===== config.mk =====
export PLATFORM = ihp-sg13g2
export DESIGN_NAME = barreira_ctrl
export DESIGN_NICKNAME = d
export VERILOG_FILES = /design/src/rtl/barreira_pkg.sv /design/src/rtl/barreira_ctrl_blink.sv /design/src/rtl/barreira_ctrl.sv
export SDC_FILE = /design/constraint.sdc
export NUM_CORES = 1
export LEC_CHECK = 0
export BUFFER_PORTS_ARGS = -buffer_cell sg13g2_buf_2
export CORE_MARGIN = 18
export CORE_UTILIZATION = 40
export DETAILED_ROUTE_END_ITERATION = 7
export GPL_TIMING_DRIVEN = 0
export PLACE_DENSITY = 0.65
export SETUP_SLACK_MARGIN = 0.1
export SYNTH_ARGS = -nofsm -noshare
export SYNTH_HDL_FRONTEND = slang
export SYNTH_SLANG_ARGS = --single-unit

===== constraint.sdc =====
create_clock -name CLK -period 3.35 [get_ports CLK]
set_input_delay 0.8375 -clock CLK [delete_from_list [all_inputs] [get_ports CLK]]
set_output_delay 0.8375 -clock CLK [all_outputs]
set_load 0.03 [all_outputs]

===== src/rtl/barreira_pkg.sv =====
// Shared types and defaults for the car-park barrier controller.
package barreira_pkg;

  typedef enum logic [2:0] {
    StClosed  = 3'd0,
    StOpening = 3'd1,
    StOpen    = 3'd2,
    StClosing = 3'd3,
    StFault   = 3'd4
  } state_e;

  localparam int unsigned BlinkDivDef = 25_000_000;
  localparam int unsigned HoldCycDef  = 250_000_000;
  localparam int unsigned MoveTmoDef  = 150_000_000;

  // Width of a counter that must hold values 0..n.
  function automatic int unsigned cnt_width(input int unsigned n);
    return (n < 1) ? 1 : $clog2(n + 1);
  endfunction

  function automatic logic is_moving(input state_e s);
    return (s == StOpening) || (s == StClosing);
  endfunction

endpackage


===== src/rtl/barreira_ctrl_blink.sv =====
// LED blink divider: phase goes to 1 on restart and toggles every BLINK_DIV enabled cycles.
module blink_tick_gen
  import barreira_pkg::*;
#(
  parameter int unsigned BLINK_DIV = BlinkDivDef
) (
  input  logic clk,
  input  logic rst_n,
  input  logic restart_i,
  input  logic en_i,
  output logic phase_d_o
);

  localparam int unsigned CntW = cnt_width(BLINK_DIV);

  logic [CntW-1:0] cnt_q, cnt_d;
  logic            phase_q, phase_d;

  always_comb begin
    cnt_d   = cnt_q;
    phase_d = phase_q;
    if (restart_i) begin
      cnt_d   = '0;
      phase_d = 1'b1;
    end else if (en_i) begin
      if (cnt_q == CntW'(BLINK_DIV - 1)) begin
        cnt_d   = '0;
        phase_d = ~phase_q;
      end else begin
        cnt_d = cnt_q + 1'b1;
      end
    end
  end

  // Next phase is exported so the owner can register it alongside its state.
  assign phase_d_o = phase_d;

  always_ff @(posedge clk or negedge rst_n) begin
    if (!rst_n) begin
      cnt_q   <= '0;
      phase_q <= 1'b0;
    end else begin
      cnt_q   <= cnt_d;
      phase_q <= phase_d;
    end
  end

endmodule


===== src/rtl/barreira_ctrl.sv =====
// Barrier sequencing FSM with hold/travel counters and registered outputs.
// Define BARREIRA_REVERSE_EN to reopen the barrier when SENSOR trips during closing.
module barreira_ctrl
  import barreira_pkg::*;
#(
  parameter int unsigned BLINK_DIV = BlinkDivDef,
  parameter int unsigned HOLD_CYC  = HoldCycDef,
  parameter int unsigned MOVE_TMO  = MoveTmoDef
) (
  input  logic CLK,
  input  logic RST_N,
  input  logic REQ,
  input  logic SENSOR,
  input  logic LIM_UP,
  input  logic LIM_DN,
  input  logic CLR,
  output logic MOTOR_UP,
  output logic MOTOR_DN,
  output logic LED,
  output logic BARREIRA,
  output logic FAULT
);

  localparam int unsigned TrW   = cnt_width(MOVE_TMO);
  localparam int unsigned HoldW = cnt_width(HOLD_CYC);

  state_e           state_q, state_d;
  logic [TrW-1:0]   tr_q, tr_d;
  logic [HoldW-1:0] hold_q, hold_d;
  logic motor_up_q, motor_up_d, motor_dn_q, motor_dn_d;
  logic led_q, led_d, open_q, open_d, fault_q, fault_d;
  logic blink_restart, blink_en, blink_phase_d;
  logic tmo, both_lim;

  assign tmo      = (tr_q == TrW'(MOVE_TMO - 1));
  assign both_lim = LIM_UP && LIM_DN;

  always_comb begin
    state_d = state_q;
    hold_d  = '0;
    case (state_q)
      StClosed: if (REQ) state_d = StOpening;
      StOpening: begin
        if (both_lim)    state_d = StFault;
        else if (LIM_UP) state_d = StOpen;
        else if (tmo)    state_d = StFault;
      end
      StOpen: begin
        if (!SENSOR) begin
          if (hold_q == HoldW'(HOLD_CYC - 1)) state_d = StClosing;
          else                                hold_d  = hold_q + 1'b1;
        end
      end
      StClosing: begin
        if (both_lim)    state_d = StFault;
`ifdef BARREIRA_REVERSE_EN
        else if (SENSOR) state_d = StOpening;
`endif
        else if (LIM_DN) state_d = StClosed;
        else if (tmo)    state_d = StFault;
      end
      StFault: if (CLR) state_d = LIM_DN ? StClosed : StClosing;
      default: state_d = StClosed;
    endcase

    // Travel counter restarts on any state change and saturates instead of wrapping.
    if ((state_d != state_q) || !is_moving(state_q)) tr_d = '0;
    else if (tr_q != '1)                              tr_d = tr_q + 1'b1;
    else                                              tr_d = tr_q;

    blink_restart = is_moving(state_d) && (state_d != state_q);
    blink_en      = is_moving(state_q) && (state_d == state_q);

    motor_up_d = (state_d == StOpening);
    motor_dn_d = (state_d == StClosing);
    open_d     = (state_d == StOpen);
    fault_d    = (state_d == StFault);
    unique case (state_d)
      StOpening, StClosing: led_d = blink_phase_d;
      StOpen, StFault:      led_d = 1'b1;
      default:              led_d = 1'b0;
    endcase
  end

  blink_tick_gen #(
    .BLINK_DIV(BLINK_DIV)
  ) u_blink (
    .clk      (CLK),
    .rst_n    (RST_N),
    .restart_i(blink_restart),
    .en_i     (blink_en),
    .phase_d_o(blink_phase_d)
  );

  always_ff @(posedge CLK or negedge RST_N) begin
    if (!RST_N) begin
      state_q    <= StClosed;
      tr_q       <= '0;
      hold_q     <= '0;
      motor_up_q <= 1'b0;
      motor_dn_q <= 1'b0;
      led_q      <= 1'b0;
      open_q     <= 1'b0;
      fault_q    <= 1'b0;
    end else begin
      state_q    <= state_d;
      tr_q       <= tr_d;
      hold_q     <= hold_d;
      motor_up_q <= motor_up_d;
      motor_dn_q <= motor_dn_d;
      led_q      <= led_d;
      open_q     <= open_d;
      fault_q    <= fault_d;
    end
  end

  assign MOTOR_UP = motor_up_q;
  assign MOTOR_DN = motor_dn_q;
  assign LED      = led_q;
  assign BARREIRA = open_q;
  assign FAULT    = fault_q;

  motors_exclusive: assert property (@(posedge CLK) disable iff (!RST_N)
    !(MOTOR_UP && MOTOR_DN));

endmodule


==> metrics.yaml, run 1 <==
detailed_routing:
  vias: 3961
  drc: 0
  drtIter0Drc: 227
  vias_per_cell: 6.65
  routed_wl_mm: 15.6
  drt_first_pass_iters: 4
  postRouteAntennaNets: 0
  routedWlPerCell_um: 26.2
logic_synthesis:
  synthesis.nets: 537
  yosys_warnings: 1
  yosys.area.top_type: "dfrbpq_1"
  postSynthAreaPerCell_um2: 16.6
  yosysSeqAreaShare_pct: 49.5
  syn_area_um2: 8800
  ys_seq_elements: 89
  yosys.cell_types.count: 35
  yosys-top-cells-area: "dfrbpq_1, nor2_1, xnor2_1"
  yosys.area.top_type_share_pct: 49.5
  synthFlopType: "dfrbpq_1"
  syn_inst: 530
cells_and_area:
  most-common-layout-cells: "dfrbpq_1, nor2_1, buf_1, nand2_1, inv_1"
  final_common_cell: "dfrbpq_1"
  diodes: 0
  nets: 598
  drive_gt1_share_pct: 9.56
  area_growth_pct: 12.6
sta:
  fin_hold_ws_ns: 0.315
  final.setup.tns_ns: 0
  rsz0062_at_grt: "no"
  fmax_ghz: 0.433
  fin_skew_ns: 0.00801
  finalCritPeriodShare_pct: 68.9
  slew_viol_final: 0
  setup_violations: 0
  maxSlewHeadroom_pct: 84.0
  tightest_slew_ns: 0.400
  drv_fanout: 1
  fin_crit_ns: 2.31
  final_hold_viol_count: 0
floorplan:
  core_um2: 21800
  dieWidth_um: 184
  start_util_pct: 40.4
  n_tap_cell: 0
  rows: 39
  die_h_um: 184
  ios: 12
  die-area_um2: 34000
setup_path:
  crit_fanout: 8
  r2r-start: "state_q[0]"
  reg2reg_slack_ns: 1.34
  start_kind: "input pin"
  worst-setup-path-type: "in2reg"
  r2r_cells: 11
  cpMostUsedCell: "buf_2"
  cp_data_required_time_ns: 3.51
  arrival_ns: 2.47
  cp-end-kind: "flip-flop"
  cpMaxStageDelayCell: "nand2_1"
  cp_cell_sequence: "buf_2, nor2b_1, a21oi_1, and2_1, buf_2, buf_1, nand2_1, buf_2, buf_1, buf_2, buf_1, nor2_1"
  critPathCapture: "tr_q[27]"
  critPathLaunch: "LIM_UP"
  r2r-end: "tr_q[27]"
  slowest_delay_ns: 0.23
grt:
  grt_pass1_vias: 4081
  grt_antenna_before_repair: 0
  grt_pass1_wl_mm: 26.0
  grt_max_degree: 17
  overflow: 0
  grt_usage_pct: 6.61
power_and_ir_drop:
  power_density_nw_per_um2: 318
  leakagePower_nw: 796
  peakVddDrop_uv: 5590
run_status:
  status: "finished, violations left"
  violations: "fanout limit"
clocking:
  ctsHoldBuffers: 0
  clkTransAtPathRegs_ns: 0.03
  htreeDepth: 4
  cts_setup_buffers: 0
  cts_buffers: 17
  clock-root-buffer: "buf_8"
  worstSkewPairLatency_ns: 0.30
  cts.path.max_buffers: 2
  cts_sinks: 89
  cts_tree: "built"
  cts_resized: 0
placement:
  hpwl_mm: 11.8
  port_buffers: 11
  gp_congestion: 0.453
min_path:
  holdCritPathClass: "reg2reg"
  min_from: "u_blink.cnt_q[21]"
flow_run:
  cap_violations: 0
-- where the power goes --
part | switching [W] | internal (W)
Combinational | 0.000318 | 0.000204
Clock | 0.000331 | 0.000720
Sequential | 0.0000323 | 0.00154
Total | 0.000682 | 0.00247
-- cells in the mapped netlist (3+ instances only) --
library cell and n:
a21o_1 12, a21oi_1 20, and2_1 14, and3_1 7
and4_1 8, buf_1 18, buf_2 8, buf_4 4
buf_8 3, dfrbpq_1 89, inv_1 23, mux2_1 3
nand2_1 45, nand2b_1 11, nand3_1 27, nand3b_1 5
nand4_1 25, nor2_1 60, nor2b_1 6, nor3_1 26
nor4_1 15, nor4_2 7, o21ai_1 26, or2_1 5
or4_1 3, xnor2_1 24, xor2_1 24
-- registers in the layout (all words and copies together) (netlist names) --
signal,flops
hold_q,28
state_q,2
LED,1
MOTOR_UP,1
MOTOR_DN,1
tr_q,28
u_blink.cnt_q,25
u_blink.phase_q,1
BARREIRA,1
FAULT,1
-- logic make-up after synthesis --
| family | Yosys count | synth area share [%] |
|---|---|---|
| AND/OR/NAND/NOR | 270 | 29.0 |
| flip-flops | 89 | 49.5 |
| AO/OA/AOI/OAI | 63 | 7.26 |
| buffers and inverters | 57 | 5.71 |
| XOR/XNOR | 48 | 7.92 |
| multiplexers | 3 | 0.618 |
-- stage by stage --
stage                     setup slack [ns]  utilization [%]  power (W)  instances  area, um2
final                                 1.04             45.5    0.00315        596       9910
after global routing                 0.904             45.5    0.00327        596       9910
after CTS                             1.03             45.5    0.00317        596       9910
after detailed placement             0.726             41.9    0.00211        572       9130
after global placement                1.12             40.8    0.00207        541       8900
after floorplan                       1.53                -    0.00193        530       8800
-- routing by layer --
metal | vias up | wire (um) | global-route usage (%)
Metal1 | 2026 | - | -
Metal2 | 1860 | 8220 | 16.7
Metal3 | 75 | 6950 | 10.2
Metal4 | 0 | 467 | 0.252
Metal5 | - | 0 | 0
-- area by class of cell --
class | instances | area, um2
multi-input cells | 384 | 3940
clock buffers | 17 | 749
inverters | 23 | 125
clock inverters | 7 | 38.1
flip-flops and latches | 89 | 4360
fillers | 1270 | 11900
repair buffers | 42 | 325
plain buffers | 34 | 377
-- worst min-delay path by stage --
stage | slack (ns) | endpoint | depth (start not counted)
floorplan | 0.28 | u_blink.cnt_q[21] | 2
global placement | 0.30 | u_blink.cnt_q[21] | 2
detailed placement | 0.30 | u_blink.cnt_q[21] | 2
CTS | 0.31 | u_blink.cnt_q[21] | 2
global route | 0.33 | u_blink.cnt_q[6] | 1
finish | 0.31 | u_blink.cnt_q[21] | 2
-- worst max-delay path: cells and delay by family --
kind,cells,cell delay [ns]
AO/OA/AOI/OAI,1,0.10
buffers and inverters,7,1.01
AND/OR/NAND/NOR,4,0.52
Power figures use the tool's default switching activity.
==> run 2, diff against run 1 <==
==> constraint.sdc (replaced) <==
create_clock -name CLK -period 2.3 [get_ports CLK]
set_input_delay 0.575 -clock CLK [delete_from_list [all_inputs] [get_ports CLK]]
set_output_delay 0.575 -clock CLK [all_outputs]
set_load 0.03 [all_outputs]
==> run 2 against run 1 <==
  * The run still ends with fanout limit unresolved
  * Worst setup slack got worse by 0.70 ns
  * Core utilization hardly changed
  * Die area is the same
  * Register-to-register slack got worse by 0.96 ns
  * Worst hold slack barely moved
  * Global-route usage stayed put
  * First-iteration DRC count is 2.2% lower
  * Sequential cell count stayed put
  * Final cell count is the same
  * Sequential share of layout area hardly changed
  * Critical path type unchanged
  * Critical endpoint unchanged
  * Largest cell class unchanged
  * Largest power group unchanged
==> metrics.yaml, run 2 (synthesis results as in run 1) <==
setup_path:
  arrival_ns: 2.12
  cp-end-kind: "flip-flop"
  cpMostUsedCell: "buf_2"
  cpMaxStageDelayCell: "buf_1"
  r2r_cells: 11
  slowest_delay_ns: 0.20
  cp_data_required_time_ns: 2.46
  start_kind: "input pin"
  cp_cell_sequence: "buf_2, nor2b_1, a21oi_1, and2_1, buf_2, buf_1, nand2_2, buf_2, buf_1, buf_2, buf_1, nor2_1"
  worst-setup-path-type: "in2reg"
  crit_fanout: 8
cells_and_area:
  multi_input_area_um2: 3940
  diodes: 0
  ff_latch_area_um2: 4360
  drive_gt1_share_pct: 9.73
  most-common-layout-cells: "dfrbpq_1, nor2_1, buf_1, nand2_1, inv_1"
  nets: 598
  area_growth_pct: 12.7
  reg_top3: "hold_q (28), tr_q (28), u_blink.cnt_q (25)"
  final_common_cell: "dfrbpq_1"
  postLayoutCoreUtil_pct: 45.5
  fillers: 1270
min_path:
  holdCritPathClass: "reg2reg"
  hold_path_depth: 2
clocking:
  cts_setup_buffers: 0
  cts_buffers: 17
  cts_tree: "built"
  worstSkewPairLatency_ns: 0.30
  htreeDepth: 4
  ctsHoldBuffers: 0
  cts_sinks: 89
  clock-root-buffer: "buf_8"
  clkTransAtPathRegs_ns: 0.03
  cts.path.max_buffers: 2
sta:
  fin_hold_ws_ns: 0.315
  setup_violations: 0
  tightest_slew_ns: 0.400
  drv_fanout: 1
  fin_skew_ns: 0.00801
  final_hold_viol_count: 0
  slew_viol_final: 0
  fin_crit_ns: 1.96
  finalCritPeriodShare_pct: 85.2
  maxSlewHeadroom_pct: 84.0
  rsz0062_at_grt: "no"
  fmax_ghz: 0.511
floorplan:
  start_util_pct: 40.4
  n_tap_cell: 0
  dieWidth_um: 184
  die_h_um: 184
  ios: 12
  die-area_um2: 34000
  core_um2: 21800
  rows: 39
placement:
  gp_congestion: 0.453
  hpwl_mm: 11.8
  port_buffers: 11
grt:
  grt_pass1_wl_mm: 26.0
  grt_antenna_before_repair: 0
  grt_usage_pct: 6.61
  grt_pass1_vias: 4081
  overflow: 0
  grt_max_degree: 17
run_status:
  violations: "fanout limit"
  status: "finished, violations left"
detailed_routing:
  routedWlPerCell_um: 26.2
  routed_wl_mm: 15.6
  drc: 0
  vias_per_cell: 6.66
  vias: 3967
  postRouteAntennaNets: 0
  drtIter0Drc: 222
  drt_first_pass_iters: 4
power_and_ir_drop:
  leakagePower_nw: 796
  finalPower_w: 0.00459
  power_density_nw_per_um2: 463
  peakVddDrop_uv: 8220
flow_run:
  cap_violations: 0
run 2: changes by cell type in the layout (fill, tap and decap cells not counted):
cell	delta
nand2_1	-1
nand2_2	+1
run 2: worst max-delay path: cells and delay by family:
| kind | cells | cell delay (ns) |
|---|---|---|
| compound gates | 1 | 0.10 |
| simple gates | 4 | 0.45 |
| buf+inv | 7 | 1.00 |
run 2: metrics by stage:
step                setup WS (ns)  instance area (um2)  instances  setup TNS, ns
global placement            0.333                 8900        541              0
finish                      0.341                 9920        596              0
global route                0.176                 9920        596              0
floorplan                   0.740                 8800        530              0
detailed placement        -0.0613                 9130        572         -0.595
CTS                         0.241                 9910        596              0
run 2: what timing repair did:
| item | CTS | global route |
|---|---|---|
| endpoints found under the setup margin | 0 | 1 |
| resized for setup | 0 | 1 |
| hold endpoints to repair | 0 | 0 |
run 2: area by class of cell:
| class | count | share of cell area [%] |
|---|---|---|
| timing repair buffer | 42 | 3.27 |
| clock inverter | 7 | 0.384 |
| clock buffer | 17 | 7.56 |
| multi-input combinational | 384 | 39.8 |
| inverter | 23 | 1.26 |
| buffer | 34 | 3.81 |
| sequential | 89 | 44.0 |
run 2: metal layers:
metal	GRT usage [%]	wire (um)	share of wire, %	vias to the layer above
Metal1	-	-	-	2026
Metal2	16.7	8250	53	1862
Metal3	10.2	6910	44	79
Metal4	0.252	457	2.9	0
Metal5	0	0	0	-
run 2: report_power, final:
group          total, W  internal (W)  switching (W)
combinational  0.000762      0.000298       0.000464
clock           0.00154       0.00105       0.000485
sequential      0.00229       0.00225      0.0000469
run 2: worst paths after layout:
| check | startpoint | end | slack [ns] |
|---|---|---|---|
| setup reg to reg | state_q[0] | tr_q[27] | 0.38 |
| min in group asynchronous | RST_N | hold_q[9] | 0.62 |
| hold reg to reg | u_blink.cnt_q[21] | u_blink.cnt_q[21] | 0.31 |
| max in group asynchronous | RST_N | state_q[1] | 1.09 |
| setup / recovery | LIM_UP | tr_q[27] | 0.34 |
| hold / removal | u_blink.cnt_q[21] | u_blink.cnt_q[21] | 0.31 |
==> run 3, diff against run 2 <==
--- a/config.mk
+++ b/config.mk
@@ -6,11 +6,13 @@
 export NUM_CORES = 1
 export LEC_CHECK = 0
 export BUFFER_PORTS_ARGS = -buffer_cell sg13g2_buf_2
+export CELL_PAD_IN_SITES_DETAIL_PLACEMENT = 1
+export CELL_PAD_IN_SITES_GLOBAL_PLACEMENT = 2
 export CORE_MARGIN = 18
 export CORE_UTILIZATION = 40
 export DETAILED_ROUTE_END_ITERATION = 7
 export GPL_TIMING_DRIVEN = 0
-export PLACE_DENSITY = 0.65
+export PLACE_DENSITY = 0.85
 export SETUP_SLACK_MARGIN = 0.1
 export SYNTH_ARGS = -nofsm -noshare
 export SYNTH_HDL_FRONTEND = slang
==> run 3 against run 2 <==
  * The run still ends with fanout limit unresolved
  * Clock-buffer cell count stayed put
  * Design area about the same
  * Fmax is 2.2% lower
  * First-iteration DRC count up 3.2%
  * Critical endpoint is now tr_q[23]
==> metrics.yaml, run 3 (synthesis results as in run 1) <==
cells_and_area:
  layout.cells.non_filler: 595
  design_area_um2: 9910
  drive_gt1_share_pct: 9.75
  fillers: 1465
  diodes: 0
  area_growth_pct: 12.6
  nets: 597
  final_common_cell: "dfrbpq_1"
  ff_latch_area_um2: 4360
  multi_input_area_um2: 3940
  reg_top3: "hold_q (28), tr_q (28), u_blink.cnt_q (25)"
  most-common-layout-cells: "dfrbpq_1, nor2_1, buf_1, nand2_1, inv_1"
floorplan:
  ios: 12
  die-area_um2: 34000
  n_tap_cell: 0
  start_util_pct: 40.4
  core_um2: 21800
  dieWidth_um: 184
  die_h_um: 184
  rows: 39
sta:
  drv_fanout: 1
  fin_hold_ws_ns: 0.324
  tightest_slew_ns: 0.362
  fin_ws_ns: 0.298
  maxSlewHeadroom_pct: 85.6
  fmax_ghz: 0.500
  final_hold_viol_count: 0
  fin_crit_ns: 2.00
  finalCritPeriodShare_pct: 87.0
  rsz0062_at_grt: "no"
  fin_skew_ns: 0.00944
  setup_violations: 0
  final.setup.tns_ns: 0
  slew_viol_final: 0
clocking:
  cts_buffers: 17
  ctsHoldBuffers: 0
  cts_tree: "built"
  clock-root-buffer: "buf_8"
  cts.path.max_buffers: 2
  clkTransAtPathRegs_ns: 0.03
  htreeDepth: 4
  worstSkewPairLatency_ns: 0.30
  cts_sinks: 89
detailed_routing:
  routed.top_layer: "Metal4"
  drt_first_pass_iters: 4
  postRouteAntennaNets: 0
  routedWlPerCell_um: 28.9
  vias_per_cell: 6.65
  vias: 3957
  routed_wl_mm: 17.2
  drtIter0Drc: 229
  wl_metal3_mm: 7.55
  wl_metal2_mm: 9.34
  drc: 0
  routed-wl-metal4_um: 291
setup_path:
  start_kind: "input pin"
  worst-setup-path-type: "in2reg"
  crit_fanout: 8
  path_delay_family: "buffers and inverters"
  slowest_delay_ns: 0.22
  cp-end-kind: "flip-flop"
  arrival_ns: 2.17
  cp_data_required_time_ns: 2.47
  cpMostUsedCell: "buf_2"
  cp_cell_sequence: "buf_2, nor2b_1, a21oi_1, and2_1, buf_2, buf_1, nand2_2, buf_2, buf_1, buf_2, buf_1, nor2_1"
  cp_num_buf_inv: 7
  cpMaxStageDelayCell: "buf_1"
placement:
  hpwl_mm: 12.9
  gp_congestion: 0.452
  port_buffers: 11
  dpl.cell_count: 571
  place_area_um2: 9120
  pre_cts_slack_ns: -0.0949
power_and_ir_drop:
  power_density_nw_per_um2: 467
  peakVddDrop_uv: 5710
  leakagePower_nw: 739
run_status:
  status: "finished, violations left"
  violations: "fanout limit"
grt:
  grt_usage_pct: 7.14
  grt_max_degree: 17
  grt_antenna_before_repair: 0
  grt_pass1_vias: 4166
  grt_pass1_wl_mm: 27.5
  overflow: 0
min_path:
  holdCritPathClass: "reg2reg"
flow_run:
  cap_violations: 0
[run 3: cell types whose count changed in the layout (fill, tap and decap cells not counted)]
cell / before / now
buf_1: 49 / 48
[run 3: worst min-delay path: stages, from the launching register on]
cell and delay [ns]:
dfrbpq_1 0.20, a21oi_1 0.05, nor2_1 0.04
[run 3: final timing paths]
check,startpoint,to,slack (ns),depth (start not counted)
max in group asynchronous,RST_N,hold_q[22],1.14,4
min in group asynchronous,RST_N,u_blink.cnt_q[16],0.77,3
hold / removal,tr_q[27],tr_q[27],0.32,2
hold reg to reg,tr_q[27],tr_q[27],0.32,2
setup / recovery,LIM_UP,tr_q[23],0.30,12
setup reg to reg,tr_q[11],LED,0.35,10
[run 3: cell type report]
| class | instances | area share (%) |
|---|---|---|
| Timing Repair Buffer | 41 | 3.20 |
| Buffer | 34 | 3.81 |
| Inverter | 23 | 1.26 |
| Sequential cell | 89 | 44.0 |
| Clock buffer | 17 | 7.56 |
| Clock inverter | 7 | 0.384 |
| Multi-Input combinational cell | 384 | 39.8 |
[run 3: stage by stage]
stage                     total power [W]  utilization, %
after floorplan                   0.00281               -
after global placement            0.00303            40.8
after detailed placement          0.00310            41.8
after CTS                         0.00465            45.5
after global routing              0.00479            45.5
final                             0.00462            45.5
[run 3: power breakdown]
part | switching, W | internal (W) | total (W)
clock network | 0.000496 | 0.00105 | 0.00155
registers | 0.0000506 | 0.00225 | 0.00230
logic | 0.000481 | 0.000298 | 0.000779
[run 3: timing repair]
item	in CTS	in global routing
endpoints found under the setup margin	0	5
setup buffers	0	0
gates resized for setup	0	1
[run 3: metal layers]
layer / vias up / global-route usage (%)
Metal1: 2014 / -
Metal2: 1887 / 18.3
Metal3: 56 / 11.1
Metal4: 0 / 0.0133
Metal5: - / 0
